### config.mk
export PLATFORM = asap7
export DESIGN_NAME = crcu_apb_seq_flat
export DESIGN_NICKNAME = d
export VERILOG_FILES = /design/src/rtl/crcu_apb_seq_if.sv /design/src/rtl/crcu_apb_seq.sv /design/src/flat_wrapper.sv
export SDC_FILE = /design/constraint.sdc
export NUM_CORES = 1
export LEC_CHECK = 0
export BUFFER_PORTS_ARGS = -buffer_cell BUFx2_ASAP7_75t_R
export CORE_UTILIZATION = 40
export CORNER = TC
export DETAILED_ROUTE_END_ITERATION = 10
export PLACE_DENSITY = 0.65
export SLEW_MARGIN = 0
export SYNTH_ARGS = -nofsm -noshare
export SYNTH_HDL_FRONTEND = slang
export SYNTH_SLANG_ARGS = --single-unit
### constraint.sdc
# times in ps, capacitances in fF
create_clock -name i_pclk -period 270 [get_ports i_pclk]
set_input_delay 54 -clock i_pclk [delete_from_list [all_inputs] [get_ports i_pclk]]
set_output_delay 54 -clock i_pclk [all_outputs]
set_load 0.5 [all_outputs]
### src/rtl/crcu_apb_seq_if.sv
// APB3 slave bus bundle for the clock/reset control unit.
interface crcu_apb_seq_if #(
  parameter int unsigned ADDR_W = 12
);
  logic              PSEL;
  logic              PENABLE;
  logic              PWRITE;
  logic [ADDR_W-1:0] PADDR;
  logic [31:0]       PWDATA;
  logic [31:0]       PRDATA;
  logic              PREADY;
  logic              PSLVERR;

  modport master (
    output PSEL, PENABLE, PWRITE, PADDR, PWDATA,
    input  PRDATA, PREADY, PSLVERR
  );

  modport slave (
    input  PSEL, PENABLE, PWRITE, PADDR, PWDATA,
    output PRDATA, PREADY, PSLVERR
  );
endinterface

### src/rtl/crcu_apb_seq.sv
// Clock/reset control unit: APB3 register file plus a sequencer that brings channels out of reset.
// Optional soft-reset register at 0x14 is enabled by defining CRCU_SOFT_RST_EN.
module crcu_apb_seq #(
  parameter int unsigned NUM_CH = 8,
  parameter int unsigned ADDR_W = 12,
  parameter int unsigned HOLD_W = 8
) (
  input  logic               i_pclk,
  input  logic               i_presetn,
  crcu_apb_seq_if.slave      io_apb,
  output logic [NUM_CH-1:0]  o_ch_clk_en,
  output logic [NUM_CH-1:0]  o_ch_rst_n,
  output logic               o_seq_busy,
  output logic               o_seq_done_irq
);

  localparam int unsigned IdxW = (NUM_CH > 1) ? $clog2(NUM_CH) : 1;

  localparam logic [ADDR_W-1:0] AddrClkEn  = ADDR_W'(32'h00);
  localparam logic [ADDR_W-1:0] AddrRst    = ADDR_W'(32'h04);
  localparam logic [ADDR_W-1:0] AddrCfg    = ADDR_W'(32'h08);
  localparam logic [ADDR_W-1:0] AddrCtrl   = ADDR_W'(32'h0C);
  localparam logic [ADDR_W-1:0] AddrId     = ADDR_W'(32'h10);
  localparam logic [31:0]       IdValue    = {16'hC2C0, 8'(NUM_CH), 8'h02};

  typedef enum logic [2:0] {
    StIdle, StScan, StClkOn, StHoldClk, StRel, StHoldRel, StNext
  } state_e;

  state_e            r_state, w_state_d;
  logic [IdxW-1:0]   r_idx, w_idx_d;
  logic [HOLD_W-1:0] r_cnt, w_cnt_d;
  logic [HOLD_W-1:0] r_gap;
  logic [NUM_CH-1:0] r_clk_en, r_rst_assert;
  logic              r_done, r_irq;

  logic w_busy, w_access, w_aligned, w_mapped, w_err, w_wr;
  logic w_sel_clk, w_sel_rst, w_sel_cfg, w_sel_ctrl, w_sel_id, w_sel_swrst;
  logic w_start, w_clr_done, w_soft_rst, w_bad_key;
  logic w_set_clk, w_clr_rst, w_fin;
  logic [31:0] w_prdata;

  assign w_busy    = (r_state != StIdle);
  assign w_access  = io_apb.PSEL & io_apb.PENABLE;
  assign w_aligned = (io_apb.PADDR[1:0] == 2'b00);

  assign w_sel_clk  = (io_apb.PADDR == AddrClkEn);
  assign w_sel_rst  = (io_apb.PADDR == AddrRst);
  assign w_sel_cfg  = (io_apb.PADDR == AddrCfg);
  assign w_sel_ctrl = (io_apb.PADDR == AddrCtrl);
  assign w_sel_id   = (io_apb.PADDR == AddrId);

`ifdef CRCU_SOFT_RST_EN
  assign w_sel_swrst = (io_apb.PADDR == ADDR_W'(32'h14));
  assign w_bad_key   = (io_apb.PWDATA != 32'h0000_5AFE);
`else
  assign w_sel_swrst = 1'b0;
  assign w_bad_key   = 1'b0;
`endif

  assign w_mapped = w_sel_clk | w_sel_rst | w_sel_cfg | w_sel_ctrl | w_sel_id | w_sel_swrst;

  // Any erroring access is dropped entirely, so w_wr already excludes it.
  assign w_err = w_access & (!w_aligned | !w_mapped
               | (io_apb.PWRITE & w_sel_id)
               | (io_apb.PWRITE & w_busy & (w_sel_clk | w_sel_rst))
               | (io_apb.PWRITE & w_sel_swrst & w_bad_key));
  assign w_wr  = w_access & io_apb.PWRITE & !w_err;

  assign w_start    = w_wr & w_sel_ctrl & io_apb.PWDATA[0] & !w_busy;
  assign w_clr_done = w_wr & w_sel_ctrl & io_apb.PWDATA[1];
  assign w_soft_rst = w_wr & w_sel_swrst;

  always_comb begin
    w_prdata = '0;
    if (w_access & !io_apb.PWRITE) begin
      if (w_sel_clk)       w_prdata = 32'(r_clk_en);
      else if (w_sel_rst)  w_prdata = 32'(r_rst_assert);
      else if (w_sel_cfg)  w_prdata = 32'(r_gap);
      else if (w_sel_ctrl) w_prdata = {30'b0, r_done, w_busy};
      else if (w_sel_id)   w_prdata = IdValue;
    end
  end

  assign io_apb.PRDATA  = w_prdata;
  assign io_apb.PREADY  = 1'b1;
  assign io_apb.PSLVERR = w_err;

  always_ff @(posedge i_pclk or negedge i_presetn) begin
    if (!i_presetn) begin
      r_state <= StIdle;
      r_idx   <= '0;
      r_cnt   <= '0;
    end else begin
      r_state <= w_state_d;
      r_idx   <= w_idx_d;
      r_cnt   <= w_cnt_d;
    end
  end

  always_comb begin
    w_state_d = r_state;
    w_idx_d   = r_idx;
    w_cnt_d   = r_cnt;
    w_set_clk = 1'b0;
    w_clr_rst = 1'b0;
    w_fin     = 1'b0;
    unique case (r_state)
      StIdle: begin
        if (w_start) begin
          w_state_d = StScan;
          w_idx_d   = '0;
        end
      end
      StScan:    w_state_d = r_rst_assert[r_idx] ? StClkOn : StNext;
      StClkOn: begin
        w_set_clk = 1'b1;
        w_cnt_d   = r_gap;
        w_state_d = StHoldClk;
      end
      StHoldClk: begin
        if (r_cnt == '0) w_state_d = StRel;
        else             w_cnt_d   = r_cnt - HOLD_W'(1);
      end
      StRel: begin
        w_clr_rst = 1'b1;
        w_cnt_d   = r_gap;
        w_state_d = StHoldRel;
      end
      StHoldRel: begin
        if (r_cnt == '0) w_state_d = StNext;
        else             w_cnt_d   = r_cnt - HOLD_W'(1);
      end
      StNext: begin
        if (r_idx == IdxW'(NUM_CH - 1)) begin
          w_fin     = 1'b1;
          w_state_d = StIdle;
        end else begin
          w_idx_d   = r_idx + IdxW'(1);
          w_state_d = StScan;
        end
      end
      default: w_state_d = StIdle;
    endcase
    // Soft reset aborts whatever the sequencer was about to do, including the irq.
    if (w_soft_rst) begin
      w_state_d = StIdle;
      w_set_clk = 1'b0;
      w_clr_rst = 1'b0;
      w_fin     = 1'b0;
    end
  end

  always_ff @(posedge i_pclk or negedge i_presetn) begin
    if (!i_presetn) begin
      r_clk_en     <= '0;
      r_rst_assert <= '1;
      r_gap        <= '0;
      r_done       <= 1'b0;
      r_irq        <= 1'b0;
    end else begin
      r_irq <= w_fin;
      if (w_wr & w_sel_clk) r_clk_en     <= io_apb.PWDATA[NUM_CH-1:0];
      if (w_wr & w_sel_rst) r_rst_assert <= io_apb.PWDATA[NUM_CH-1:0];
      if (w_wr & w_sel_cfg) r_gap        <= io_apb.PWDATA[HOLD_W-1:0];
      if (w_set_clk) r_clk_en[r_idx]     <= 1'b1;
      if (w_clr_rst) r_rst_assert[r_idx] <= 1'b0;
      if (w_clr_done | w_start) r_done <= 1'b0;
      if (w_fin)                r_done <= 1'b1;
      if (w_soft_rst) begin
        r_clk_en     <= '0;
        r_rst_assert <= '1;
        r_done       <= 1'b0;
      end
    end
  end

  assign o_ch_clk_en    = r_clk_en;
  assign o_ch_rst_n     = ~r_rst_assert;
  assign o_seq_busy     = w_busy;
  assign o_seq_done_irq = r_irq;

endmodule

### src/flat_wrapper.sv
// flat-port wrapper written by rule: the top's interface ports become plain ports
module crcu_apb_seq_flat 
#(
  parameter int unsigned NUM_CH = 8,
  parameter int unsigned ADDR_W = 12,
  parameter int unsigned HOLD_W = 8
)
  (i_pclk, i_presetn, o_ch_clk_en, o_ch_rst_n, o_seq_busy, o_seq_done_irq, io_apb_PSEL, io_apb_PENABLE, io_apb_PWRITE, io_apb_PADDR, io_apb_PWDATA, io_apb_PRDATA, io_apb_PREADY, io_apb_PSLVERR);
  crcu_apb_seq_if #(.ADDR_W(ADDR_W)) io_apb_i ();
  input  logic i_pclk;
  input  logic i_presetn;
  output logic [NUM_CH-1:0] o_ch_clk_en;
  output logic [NUM_CH-1:0] o_ch_rst_n;
  output logic o_seq_busy;
  output logic o_seq_done_irq;
  input wire logic [$bits(io_apb_i.PSEL)-1:0] io_apb_PSEL;
  input wire logic [$bits(io_apb_i.PENABLE)-1:0] io_apb_PENABLE;
  input wire logic [$bits(io_apb_i.PWRITE)-1:0] io_apb_PWRITE;
  input wire logic [$bits(io_apb_i.PADDR)-1:0] io_apb_PADDR;
  input wire logic [$bits(io_apb_i.PWDATA)-1:0] io_apb_PWDATA;
  output wire logic [$bits(io_apb_i.PRDATA)-1:0] io_apb_PRDATA;
  output wire logic [$bits(io_apb_i.PREADY)-1:0] io_apb_PREADY;
  output wire logic [$bits(io_apb_i.PSLVERR)-1:0] io_apb_PSLVERR;
  assign io_apb_i.PSEL = io_apb_PSEL;
  assign io_apb_i.PENABLE = io_apb_PENABLE;
  assign io_apb_i.PWRITE = io_apb_PWRITE;
  assign io_apb_i.PADDR = io_apb_PADDR;
  assign io_apb_i.PWDATA = io_apb_PWDATA;
  assign io_apb_PRDATA = io_apb_i.PRDATA;
  assign io_apb_PREADY = io_apb_i.PREADY;
  assign io_apb_PSLVERR = io_apb_i.PSLVERR;
  crcu_apb_seq #(.NUM_CH(NUM_CH), .ADDR_W(ADDR_W), .HOLD_W(HOLD_W)) u_core (.i_pclk(i_pclk), .i_presetn(i_presetn), .io_apb(io_apb_i), .o_ch_clk_en(o_ch_clk_en), .o_ch_rst_n(o_ch_rst_n), .o_seq_busy(o_seq_busy), .o_seq_done_irq(o_seq_done_irq));
endmodule
# After elaboration in Yosys (flattened, before gate mapping)
# Index checks and enable logic that the tools add are counted.
# totals
register_bits,40
latchBits,0
ramBits,0
mem_bits_ro,0
inputBits,49
out_inout_bits,52
word_cells,105
mem_count,0
# op_classes
n_addsub,2
multipliers,0
div_mod_pow,0
magnitude_cmp,2
eq_ne,16
n_shift,0
muxes,31
n_bitwise,27
n_reduce_logical,19
# ops
operator,n
32-bit two-way mux,6
8-bit two-way mux,5
12-bit by 4-bit == test with 1-bit output (second input constant),2
3-bit one-hot mux with 7 select lines,1
3-bit two-way mux,6
8-bit inverter,2
8-bit one-hot mux with 2 select lines,1
1-bit AND,15
12-bit by 3-bit == test with 1-bit output (second input constant),1
12-bit by 5-bit == test with 1-bit output (second input constant),1
3-bit == test (second input constant),4
12-bit zero test,1
1-bit two-way mux,9
8-bit AND,1
8-bit zero test,1
1-bit OR,8
8-bit OR,1
8-bit by 1-bit subtractor with 8-bit output (second input constant),1
3-bit by 2-bit == test with 1-bit output (second input constant),2
2-bit by 1-bit != test with 1-bit output (second input constant),3
3-bit one-hot mux with 2 select lines,1
3-bit AND reduction,2
2-bit nonzero test,3
1-bit zero test,5
13 further kinds,15

# Logic depth before layout (Yosys ltp)
# Gate-level depths: netlist (run 1).
# logic_depth
ltp_word,18
ltp_mapped,8
ltp_nobuf,6

# Worst setup path after synthesis (run 1)
# No wires, ideal clock.
# synth_path
kind,input to register
startpoint,input io_apb_PADDR[9]
endpoint,"register u_core.r_clk_en[2], in the netlist u_core.o_ch_clk_en[2]"
setup_ps,21.5
arrival_ps,279.9
required_time_ps,248.5
setup_slack_ps,-31.4
stages,8
n_path_buf,3
cell_sequence,OR4x1 -> BUFx2 -> OR3x1 -> BUFx3 -> AO211x2 -> BUFx3 -> NAND2x1 -> AO32x1
# synth_between
elab_chain_len,16
elab_cells_between_ends,22
cone_classes,eq/ne (4); mux (2); bitwise (13); reduce/logical (3)
# synth_lines
item,line_no,rtl
"start, declared",flat_wrapper.sv:19,input wire logic [$bits(io_apb_i.PADDR)-1:0] io_apb_PADDR;
12-bit by 3-bit == test with 1-bit output or 12-bit zero test (tied branches),"crcu_apb_seq.sv:48, crcu_apb_seq.sv:47",
1-bit OR,"crcu_apb_seq.sv:61, crcu_apb_seq.sv:66",
1-bit OR (3 in a row),crcu_apb_seq.sv:61,assign w_mapped = w_sel_clk | w_sel_rst | w_sel_cfg | w_sel_ctrl | w_sel_id | w_sel_swrst;
1-bit zero test,crcu_apb_seq.sv:64,assign w_err = w_access & (!w_aligned | !w_mapped
1-bit OR,crcu_apb_seq.sv:64,
1-bit OR,crcu_apb_seq.sv:65,| (io_apb.PWRITE & w_sel_id)
1-bit OR,crcu_apb_seq.sv:66,| (io_apb.PWRITE & w_busy & (w_sel_clk | w_sel_rst))
1-bit AND,crcu_apb_seq.sv:64,
1-bit zero test,crcu_apb_seq.sv:68,assign w_wr = w_access & io_apb.PWRITE & !w_err;
1-bit AND,crcu_apb_seq.sv:68,
1-bit AND *,crcu_apb_seq.sv:163,if (w_wr & w_sel_clk) r_clk_en <= io_apb.PWDATA[NUM_CH-1:0];
8-bit two-way mux *,crcu_apb_seq.sv:163,
8-bit OR (no line),-,
8-bit two-way mux *,crcu_apb_seq.sv:166,if (w_set_clk) r_clk_en[r_idx] <= 1'b1;
"end signal, assigned",crcu_apb_seq.sv:163,
"end, declared",crcu_apb_seq.sv:34,"logic [NUM_CH-1:0] r_clk_en, r_rst_assert;"
# Mark *: on every way between the ends. The rest lies on a longest branch, timed or not.
# A chain may end at the register's enable or synchronous reset.

# Worst setup path after layout (run 1)
# layout_path
startpoint,input io_apb_PADDR[10]
endpoint,output io_apb_PRDATA[0]
# layout_between
elab_chain_len,6
elab_cells_between_ends,9
cone_classes,eq/ne (3); mux (5); reduce/logical (1)
# layout_lines
item,line_no,rtl
12-bit by 4-bit == test with 1-bit output,crcu_apb_seq.sv:50,assign w_sel_ctrl = (io_apb.PADDR == AddrCtrl);
32-bit two-way mux,crcu_apb_seq.sv:80,"else if (w_sel_ctrl) w_prdata = {30'b0, r_done, w_busy};"
32-bit two-way mux,crcu_apb_seq.sv:79,else if (w_sel_cfg) w_prdata = 32'(r_gap);
32-bit two-way mux,crcu_apb_seq.sv:78,else if (w_sel_rst) w_prdata = 32'(r_rst_assert);
32-bit two-way mux *,crcu_apb_seq.sv:77,if (w_sel_clk) w_prdata = 32'(r_clk_en);
32-bit two-way mux *,crcu_apb_seq.sv:76,if (w_access & !io_apb.PWRITE) begin
"end, declared",flat_wrapper.sv:21,output wire logic [$bits(io_apb_i.PRDATA)-1:0] io_apb_PRDATA;
# Marks and branches as above.

==> results.yml, run 1 <==
run_status:
  outcome: "finished with violations"
  violations: "setup timing"
sta:
  tns_ps: -433
  min_period_ps: 316
  slew_violations: 0
  fin_crit_sh: 1.17
  rsz0062_at_grt: "true"
  worst_pin_slew_ps: 108
  slew_headroom: 0.663
  setup_viol: 21
  skew_ps: 6.40
  hold_viol: 0
  clock.fmax_mhz: 3170
  fin_ws_ps: -45.7
setup_path:
  worstPathCellList: "BUFx12f > OR5x1 > OR5x1 > OA21x2 > AOI22x1 > OA21x2 > BUFx3"
  crit_required_ps: 216
  critPathTopFamily: "simple AND/OR/NAND/NOR gates"
  reg2regPathDepth: 8
  cp.depth: 7
  cpPeakStageDelay_ps: 55
  crit_fanout: 3
  critPathSlowestCell: "OR5x1"
  path_class: "in -> out"
  worstSetupEndpointType: "output pin"
  cp_data_arrival_time_ps: 262
  startpoint_type: "primary input"
  critPathBufInv: 2
routing:
  first_pass_iters: 3
  wl_per_cell_um: 2.00
  via_per_inst: 6.62
  first_iter_violations: 58
  drc_errors: 0
  num_vias: 3468
  wirelength_um: 1050
  ant_nets: 0
synthesis:
  syn_area_sq_um: 41.7
  syn_avg_cell_area_sq_um: 0.130
  async_flop_share: 1.00
  synth_commonest_cells: "DFFASRHQNx1 (40), BUFx2 (34), INVx1 (32)"
  synth_most_common_cell: "DFFASRHQNx1"
  yosysUniqueCellTypes: 35
  synth_top_area_frac: 0.364
  synth.area.top_cells: "DFFASRHQNx1 (36%), OA21x2 (6.9%), BUFx2 (5.9%), NAND2x1 (4.8%), NOR2x1 (4.2%)"
  synth_area_leader_cell: "DFFASRHQNx1"
  ys_seq_elements: 40
  syn_inst: 321
  yosysWarnings: 1
  yosys_most_used_dff: "DFFASRHQNx1"
  yosysSeqAreaShare: 0.364
cts:
  clock_latency_ps: 56
  htreeDepth: 2
  cts_buffers: 5
  clkSinkCount: 40
  clockBufferDepth: 2
  path_clk_slew_ps: 40
  cts_root_buf: "BUFx2"
  cts_tree: "built"
floorplan:
  fp.dieH_um: 12.2
  rows: 37
  die-area_sq_um: 149
  ios: 101
  die_w_um: 12.2
  start_util: 0.411
  core_sq_um: 101
grt:
  overflow: 0
  grt_pass1_vias: 3205
  grt_start_max_net_pins: 22
  grt_pass1_wl_um: 1580
  globalRouteTotalUtil: 0.0821
power_and_ir_drop:
  swShare: 0.374
  switchingPower_mw: 0.156
  power_frac_comb: 0.448
  intPower_mw: 0.261
  pwr-share-clk: 0.232
  vdd_ir_drop_max_mv: 4.27
  power_mw: 0.416
  pwr-share-seq: 0.320
  p_leak_nw: 53.4
  powerDensity_mw_per_mm2: 7720
worst_hold_path:
  hp-class: "in -> async"
final_layout:
  areaGrowthSynthToFinish_pct: 29.5
  fin_nets: 498
  layout-drive-gt1-share: 0.424
  post-route-util: 0.532
  fin_cells: 524
  diodes: 0
placed_design:
  gp_congestion: 0.590
  dpl.cell_count: 507
  dpl_worst_slack_ps: -50.7
  io_buffers: 57
  hpwlAfterDp_um: 800
flow_run:
  cap_violations: 0
==> repair_timing <==
item / in CTS / in global routing
pin swaps: 9 / 24
cloned: 1 / 1
gates resized for setup: 25 / 5
setup buffers: 4 / 4
hold buffers: 0 / 0
hold endpoints to repair: 0 / 0
setup endpoints to repair: 18 / 38
==> metrics by stage <==
| stage | area (sq um) | hold WS (ps) |
|---|---|---|
| 2_1_floorplan | 44.8 | 27.3 |
| 3_3_place_gp | 51.4 | 58.7 |
| 3_5_place_dp | 51.4 | 59.1 |
| 4_1_cts | 53.3 | 7.82 |
| 5_1_grt | 54.0 | 6.57 |
| 6_report | 54.0 | 6.31 |
==> sequential cells by signal, summed over array words and instances, names as in the netlist <==
signal	flops
u_core.o_ch_clk_en	8
u_core.o_seq_done_irq	1
u_core.r_cnt	8
u_core.r_done	1
u_core.r_gap	8
u_core.r_idx	3
u_core.r_rst_assert	8
u_core.r_state	3
==> power by group through the flow <==
stage | clock network, mW | registers [mW] | logic (mW)
finish | 0.0967 | 0.133 | 0.187
detailed placement | 0 | 0.138 | 0.173
floorplan | 0 | 0.139 | 0.128
global placement | 0 | 0.138 | 0.172
CTS | 0.0968 | 0.133 | 0.187
global route | 0.101 | 0.133 | 0.195
==> cell type report <==
class	count	area, sq um
Multi-Input combinational cell	208	22.9
Tap cell	74	2.16
Timing Repair Buffer	102	9.03
Clock buffer	8	0.685
Inverter	33	1.47
Fill cell	572	47.5
Sequential cell	40	15.2
Tie cell	59	2.58
==> cell usage in the layout (no fill, tap or decap), types with 2 or more instances in the layout <==
cell type and count:
BUFx2 52, BUFx3 46, TIEHIx1 41, DFFASRHQNx1 40
INVx1 31, OA21x2 28, NAND2x1 21, NOR2x1 19
TIELOx1 18, AND3x1 12, OR2x2 11, OR3x1 11
BUFx6f 10, OR4x1 9, AND2x2 9, AO21x1 9
AND4x1 8, AO32x1 8, OAI22x1 8, OAI21x1 8
OA211x2 7, AOI21x1 5, XNOR2x2 5, AND2x4 4
OR5x1 3, AOI211x1 3, AND3x2 2, INVx2 2
NAND3x2 2, AO211x2 2, NOR3x1 2, AOI22x1 2
NAND2x2 2, XOR2x2 2
==> cell families after synthesis <==
logic type | after synthesis | share of synthesized area
buf+inv | 72 | 0.108
xor+xnor | 7 | 0.0269
other cells | 2 | 0.00210
compound gates | 82 | 0.232
simple gates | 118 | 0.268
flops | 40 | 0.364
==> final timing paths <==
kind,startpoint,end,slack (ps)
worst min register to register,u_core.r_done,u_core.r_done,57
worst min-delay path,i_presetn,u_core.o_ch_clk_en[7],6
worst max-delay path,io_apb_PADDR[10],io_apb_PRDATA[0],-46
min in group i_pclk,io_apb_PWDATA[7],u_core.o_ch_clk_en[7],16
max in group asynchronous,i_presetn,u_core.r_cnt[2],183
worst max register to register,u_core.r_state[2],u_core.r_rst_assert[3],-6
==> routing by layer <==
metal  track usage  routed length (um)
M2           0.187                 372
M3           0.162                 506
M4          0.0214                 113
M5          0.0329                  57
M6               0                   0
M7               0                   0
Note: power is estimated with default switching activity, not from simulation.
==> run 2, diff against run 1 <==
--- a/config.mk
+++ b/config.mk
@@ -5,11 +5,13 @@
 export SDC_FILE = /design/constraint.sdc
 export NUM_CORES = 1
 export LEC_CHECK = 0
+export ABC_AREA = 0
 export BUFFER_PORTS_ARGS = -buffer_cell BUFx2_ASAP7_75t_R
 export CORE_UTILIZATION = 40
 export CORNER = TC
 export DETAILED_ROUTE_END_ITERATION = 10
-export PLACE_DENSITY = 0.65
+export PLACE_DENSITY = 0.63
+export SETUP_SLACK_MARGIN = 15.0
 export SLEW_MARGIN = 0
 export SYNTH_ARGS = -nofsm -noshare
 export SYNTH_HDL_FRONTEND = slang
==> constraint.sdc (replaced) <==
# times in ps, capacitances in fF
create_clock -name i_pclk -period 400 [get_ports i_pclk]
set_input_delay 80 -clock i_pclk [delete_from_list [all_inputs] [get_ports i_pclk]]
set_output_delay 80 -clock i_pclk [all_outputs]
set_load 0.5 [all_outputs]
==> run 2 against run 1 <==
Compared with the run above: the flow now finishes without violations; final area down 8.0%; power down 38%; register-to-register slack better by 110 ps; wire length down 10%; critical path type unchanged; critical path depth up 1; hold slack better by 24 ps; largest power group unchanged; non-clock buffer count down 30; core utilization down 4.3 points.
==> results.yml, run 2 (synthesized netlist as in run 1, its figures left out) <==
setup_path:
  crit_fanout: 7
  critPathSlowestCell: "OR4x1"
  rr_startpoint: "u_core.r_state[1]"
  worstPathCellList: "BUFx2 > BUFx3 > OR4x1 > OR3x1 > BUFx6f > OAI22x1 > OA21x2 > BUFx2"
  startpoint_type: "primary input"
  cpPeakStageDelay_ps: 45
  r2r_slack_ps: 108
  path_class: "in -> out"
  reg2regPathDepth: 6
  cp.depth: 8
  critPathBufInv: 4
  crit_required_ps: 320
  worstSetupEndpointType: "output pin"
  path_common_cell: "BUFx2"
  cp_data_arrival_time_ps: 301
  critPathTopFamily: "simple AND/OR/NAND/NOR gates"
  crit_start: "io_apb_PADDR[4]"
routing:
  first_pass_iters: 4
  wl_per_cell_um: 1.91
  dr_wl_m3_um: 449
  wirelength_um: 941
  ant_nets: 0
  drc_errors: 0
  num_vias: 3264
  via_per_inst: 6.62
  first_iter_violations: 84
  drt-m2-wl_um: 353
  routed-wl-m4_um: 77
grt:
  globalRouteTotalUtil: 0.0771
  overflow: 0
  grt_pass1_wl_um: 1490
  grt_start_max_net_pins: 22
  grt_pass1_vias: 3058
floorplan:
  core_sq_um: 101
  rows: 37
  die_w_um: 12.2
  die-area_sq_um: 149
  ios: 101
  start_util: 0.411
  fp.dieH_um: 12.2
placed_design:
  gp_congestion: 0.574
  placed_area_sq_um: 48.8
  io_buffers: 57
  hpwlAfterDp_um: 742
cts:
  htreeDepth: 2
  clock_latency_ps: 55
  clockBufferDepth: 2
  clkSinkCount: 40
  cts_buffers: 5
  hold_buffers: 0
  cts_root_buf: "BUFx2"
  path_clk_slew_ps: 39
  cts_tree: "built"
final_layout:
  post-route-util: 0.490
  fillers: 592
  mostFrequentLayoutCell: "BUFx2"
  final_area_sq_um: 49.6
  areaGrowthSynthToFinish_pct: 19.1
  fin_nets: 467
  diodes: 0
  layout-drive-gt1-share: 0.360
  mostFrequentLayoutCells: "BUFx2 (63), TIEHIx1 (41), DFFASRHQNx1 (40)"
sta:
  fin_crit_sh: 0.951
  min_period_ps: 381
  skew_ps: 6.02
  setup_viol: 0
  clock.fmax_mhz: 2630
  slew_violations: 0
  hold_viol: 0
  rsz0062_at_grt: "true"
  tns_ps: 0
  worst_pin_slew_ps: 105
  slew_headroom: 0.671
power_and_ir_drop:
  power_mw: 0.260
  p_leak_nw: 44.8
  powerDensity_mw_per_mm2: 5230
  vdd_ir_drop_max_mv: 2.01
worst_hold_path:
  hp-class: "in -> async"
run_status:
  outcome: "completed"
flow_run:
  cap_violations: 0
==> run 2: changes by cell type in the layout (fill, tap and decap cells not counted), sizes merged <==
cell   change
BUF       -31
AO211      -1
INV        +1
==> run 2: path summary, 6_finish.rpt <==
| check | to |
|---|---|
| max in group asynchronous | u_core.r_rst_assert[7] |
| worst max-delay path | io_apb_PRDATA[5] |
| worst min-delay path | u_core.r_cnt[2] |
| worst max register to register | u_core.r_cnt[3] |
| worst min register to register | u_core.r_done |
| min in group i_pclk | u_core.r_gap[7] |
==> run 2: final cells by class <==
cell class                 count  area, sq um  share of cell area
clock buffer                   7        0.642              0.0129
clock inverter                 1       0.0729             0.00147
inverter                      33         1.46              0.0294
multi-input combinational    207         21.9               0.442
sequential                    40         15.2               0.305
tap                           74         2.16              0.0435
tie                           59         2.58              0.0520
timing repair buffer          72         5.64               0.114
==> run 2: power breakdown <==
part | switching (mW) | internal (mW) | total (mW)
Sequential | 0.00158 | 0.0883 | 0.0899
Combinational | 0.0581 | 0.0449 | 0.103
Clock | 0.0399 | 0.0266 | 0.0666
==> run 2: metrics by stage <==
step           hold slack [ps]  worst slack, ps  cells
6_report                  30.7             19.5    493
5_1_grt                   29.4             14.8    493
4_1_cts                   32.0             16.4    491
3_5_place_dp              58.6             17.0    483
3_3_place_gp              58.7             16.8    483
2_1_floorplan             53.3             51.9    378
==> run 2: metal layers <==
layer	vias up	global-route usage	share of wire
M5	0	0.0323	0.063
M3	217	0.151	0.48
M4	63	0.0190	0.082
M1	1221	-	-
M7	-	0	0
M2	1763	0.176	0.38
M6	0	0	0
==> run 2: timing repair <==
item / in CTS / in global routing
setup buffers: 0 / 2
setup endpoints to repair: 0 / 5
resized for setup: 0 / 0
==> run 3, diff against run 2 <==
--- a/config.mk
+++ b/config.mk
@@ -7,6 +7,7 @@
 export LEC_CHECK = 0
 export ABC_AREA = 0
 export BUFFER_PORTS_ARGS = -buffer_cell BUFx2_ASAP7_75t_R
+export CORE_ASPECT_RATIO = 0.6
 export CORE_UTILIZATION = 40
 export CORNER = TC
 export DETAILED_ROUTE_END_ITERATION = 10
==> run 3 against run 2 <==
Compared with the run above: clock-buffer cell count stayed put; wire length is 6.5% higher; largest cell class unchanged; core utilization up 0.62 points; non-clock buffer count grew 1; largest power group unchanged; critical path depth down 1.
==> results.yml, run 3 (synthesized netlist as in run 1, its figures left out) <==
power_and_ir_drop:
  pwr-share-clk: 0.286
  swShare: 0.373
  power_mw: 0.271
  p_leak_nw: 44.7
  switchingPower_mw: 0.101
  intPower_mw: 0.170
  pwr-share-seq: 0.333
  vdd_ir_drop_max_mv: 1.76
  power_frac_comb: 0.381
  powerDensity_mw_per_mm2: 5520
cts:
  clkSinkCount: 40
  hold_buffers: 0
  htreeDepth: 2
  path_clk_slew_ps: 25
  clockBufferDepth: 2
  clock_latency_ps: 57
  cts_root_buf: "BUFx4"
  cts_tree: "built"
  cts_buffers: 5
sta:
  tns_ps: 0
  hold_viol: 0
  slew_headroom: 0.504
  slew_violations: 0
  fin_crit_sh: 0.955
  setup_viol: 0
  fin_ws_ps: 18.2
  min_period_ps: 382
  clock.fmax_mhz: 2620
  hold_ws_ps: 43.3
  skew_ps: 3.15
  worst_pin_slew_ps: 159
  rsz0062_at_grt: "true"
final_layout:
  fin_cells: 476
  mostFrequentLayoutCell: "BUFx2"
  mostFrequentLayoutCells: "BUFx2 (58), TIEHIx1 (41), DFFASRHQNx1 (40)"
  diodes: 0
  fin_nets: 468
  fillers: 581
  areaGrowthSynthToFinish_pct: 18.0
  layout-drive-gt1-share: 0.362
setup_path:
  cp_data_arrival_time_ps: 302
  path_common_cell: "BUFx2"
  critPathSlowestCell: "OR5x1"
  cpPeakStageDelay_ps: 66
  critPathBufInv: 2
  path_class: "in -> out"
  r2r_slack_ps: 112
  worstSetupEndpointType: "output pin"
  critPathTopFamily: "simple AND/OR/NAND/NOR gates"
  worstPathCellList: "BUFx2 > OR3x1 > OR5x1 > OR2x2 > AOI22x1 > OA21x2 > BUFx2"
  crit_required_ps: 320
  startpoint_type: "primary input"
  crit_fanout: 6
grt:
  top_usage_layer: "M2"
  grt_use_m2: 0.208
  grt_pass1_vias: 3080
  globalRouteTotalUtil: 0.0814
  m4_usage: 0.0296
  use_m3: 0.137
  grt_start_max_net_pins: 32
  grt_pass1_wl_um: 1520
  overflow: 0
placed_design:
  io_buffers: 57
  dpl_worst_slack_ps: 17.0
  dpl.cell_count: 468
  gp_congestion: 0.557
  hpwlAfterDp_um: 789
routing:
  wirelength_um: 1000
  num_vias: 3383
  wl_per_cell_um: 2.11
  first_pass_iters: 3
  first_iter_violations: 53
  drc_errors: 0
  ant_nets: 0
  via_per_inst: 7.11
worst_hold_path:
  hp-class: "in -> async"
floorplan:
  die-area_sq_um: 150
  die_w_um: 15.2
  core_sq_um: 99.2
  ios: 101
  start_util: 0.420
  fp.dieH_um: 9.91
  rows: 28
run_status:
  outcome: "completed"
flow_run:
  cap_violations: 0
[run 3: changes by cell type in the layout (fill, tap and decap cells not counted)]
cell / previous run / this run
BUFx3: 12 / 16
BUFx4: 0 / 5
BUFx2: 63 / 58
BUFx6f: 3 / 0
[run 3: path summary, 6_finish.rpt]
check                                   from                    end  cells after the start
min in group i_pclk         io_apb_PWDATA[7]  u_core.o_ch_clk_en[7]                      3
max                          io_apb_PADDR[5]       io_apb_PRDATA[0]                      7
max reg2reg                u_core.r_state[1]  u_core.o_ch_clk_en[2]                      6
min                                i_presetn        u_core.r_cnt[1]                      1
max in group asynchronous          i_presetn        u_core.r_idx[2]                      2
min reg2reg                    u_core.r_done          u_core.r_done                      1
[run 3: routing by layer]
layer  up-vias  part of all wire  wire length (um)
M7           -                 0                 0
M6           0                 0                 0
M5           0             0.045                45
M4          67              0.10               103
M3         245              0.43               429
M2        1848              0.42               423
M1        1223                 -                 -
[run 3: what timing repair did]
item / 4_1_cts / 5_1_grt
setup buffers: 0 / 0
setup endpoints to repair: 0 / 3
gates resized for setup: 0 / 0
[run 3: power groups by stage]
stage               logic (mW)  registers, mW  clock network (mW)
detailed placement       0.103         0.0931                   0
CTS                      0.103         0.0903              0.0781
global placement         0.103         0.0930                   0
global route             0.108         0.0904              0.0822
floorplan               0.0853         0.0939                   0
finish                   0.103         0.0903              0.0776
[run 3: area by class of cell]
class	instances	area (sq um)	area share
clock buffers	7	0.787	0.0160
multi-input cells	207	21.9	0.446
clock inverters	1	0.0729	0.00148
inverters	33	1.46	0.0296
repair buffers	73	5.55	0.113
tie cells	59	2.58	0.0525
well taps	56	1.63	0.0332
flip-flops and latches	40	15.2	0.308
[run 3: worst register-to-register path: cells and delay by family (launching register included)]
kind	cells	stage delay [ps]
buf+inv	1	18
flops	1	65
simple gates	2	70
compound gates	3	116
[run 3: per-stage QoR]
| stage | util | instance area (sq um) |
|---|---|---|
| after floorplan | - | 44.2 |
| after global placement | 0.487 | 48.3 |
| after detailed placement | 0.487 | 48.3 |
| after CTS | 0.496 | 49.2 |
| after global routing | 0.496 | 49.2 |
| final | 0.496 | 49.2 |
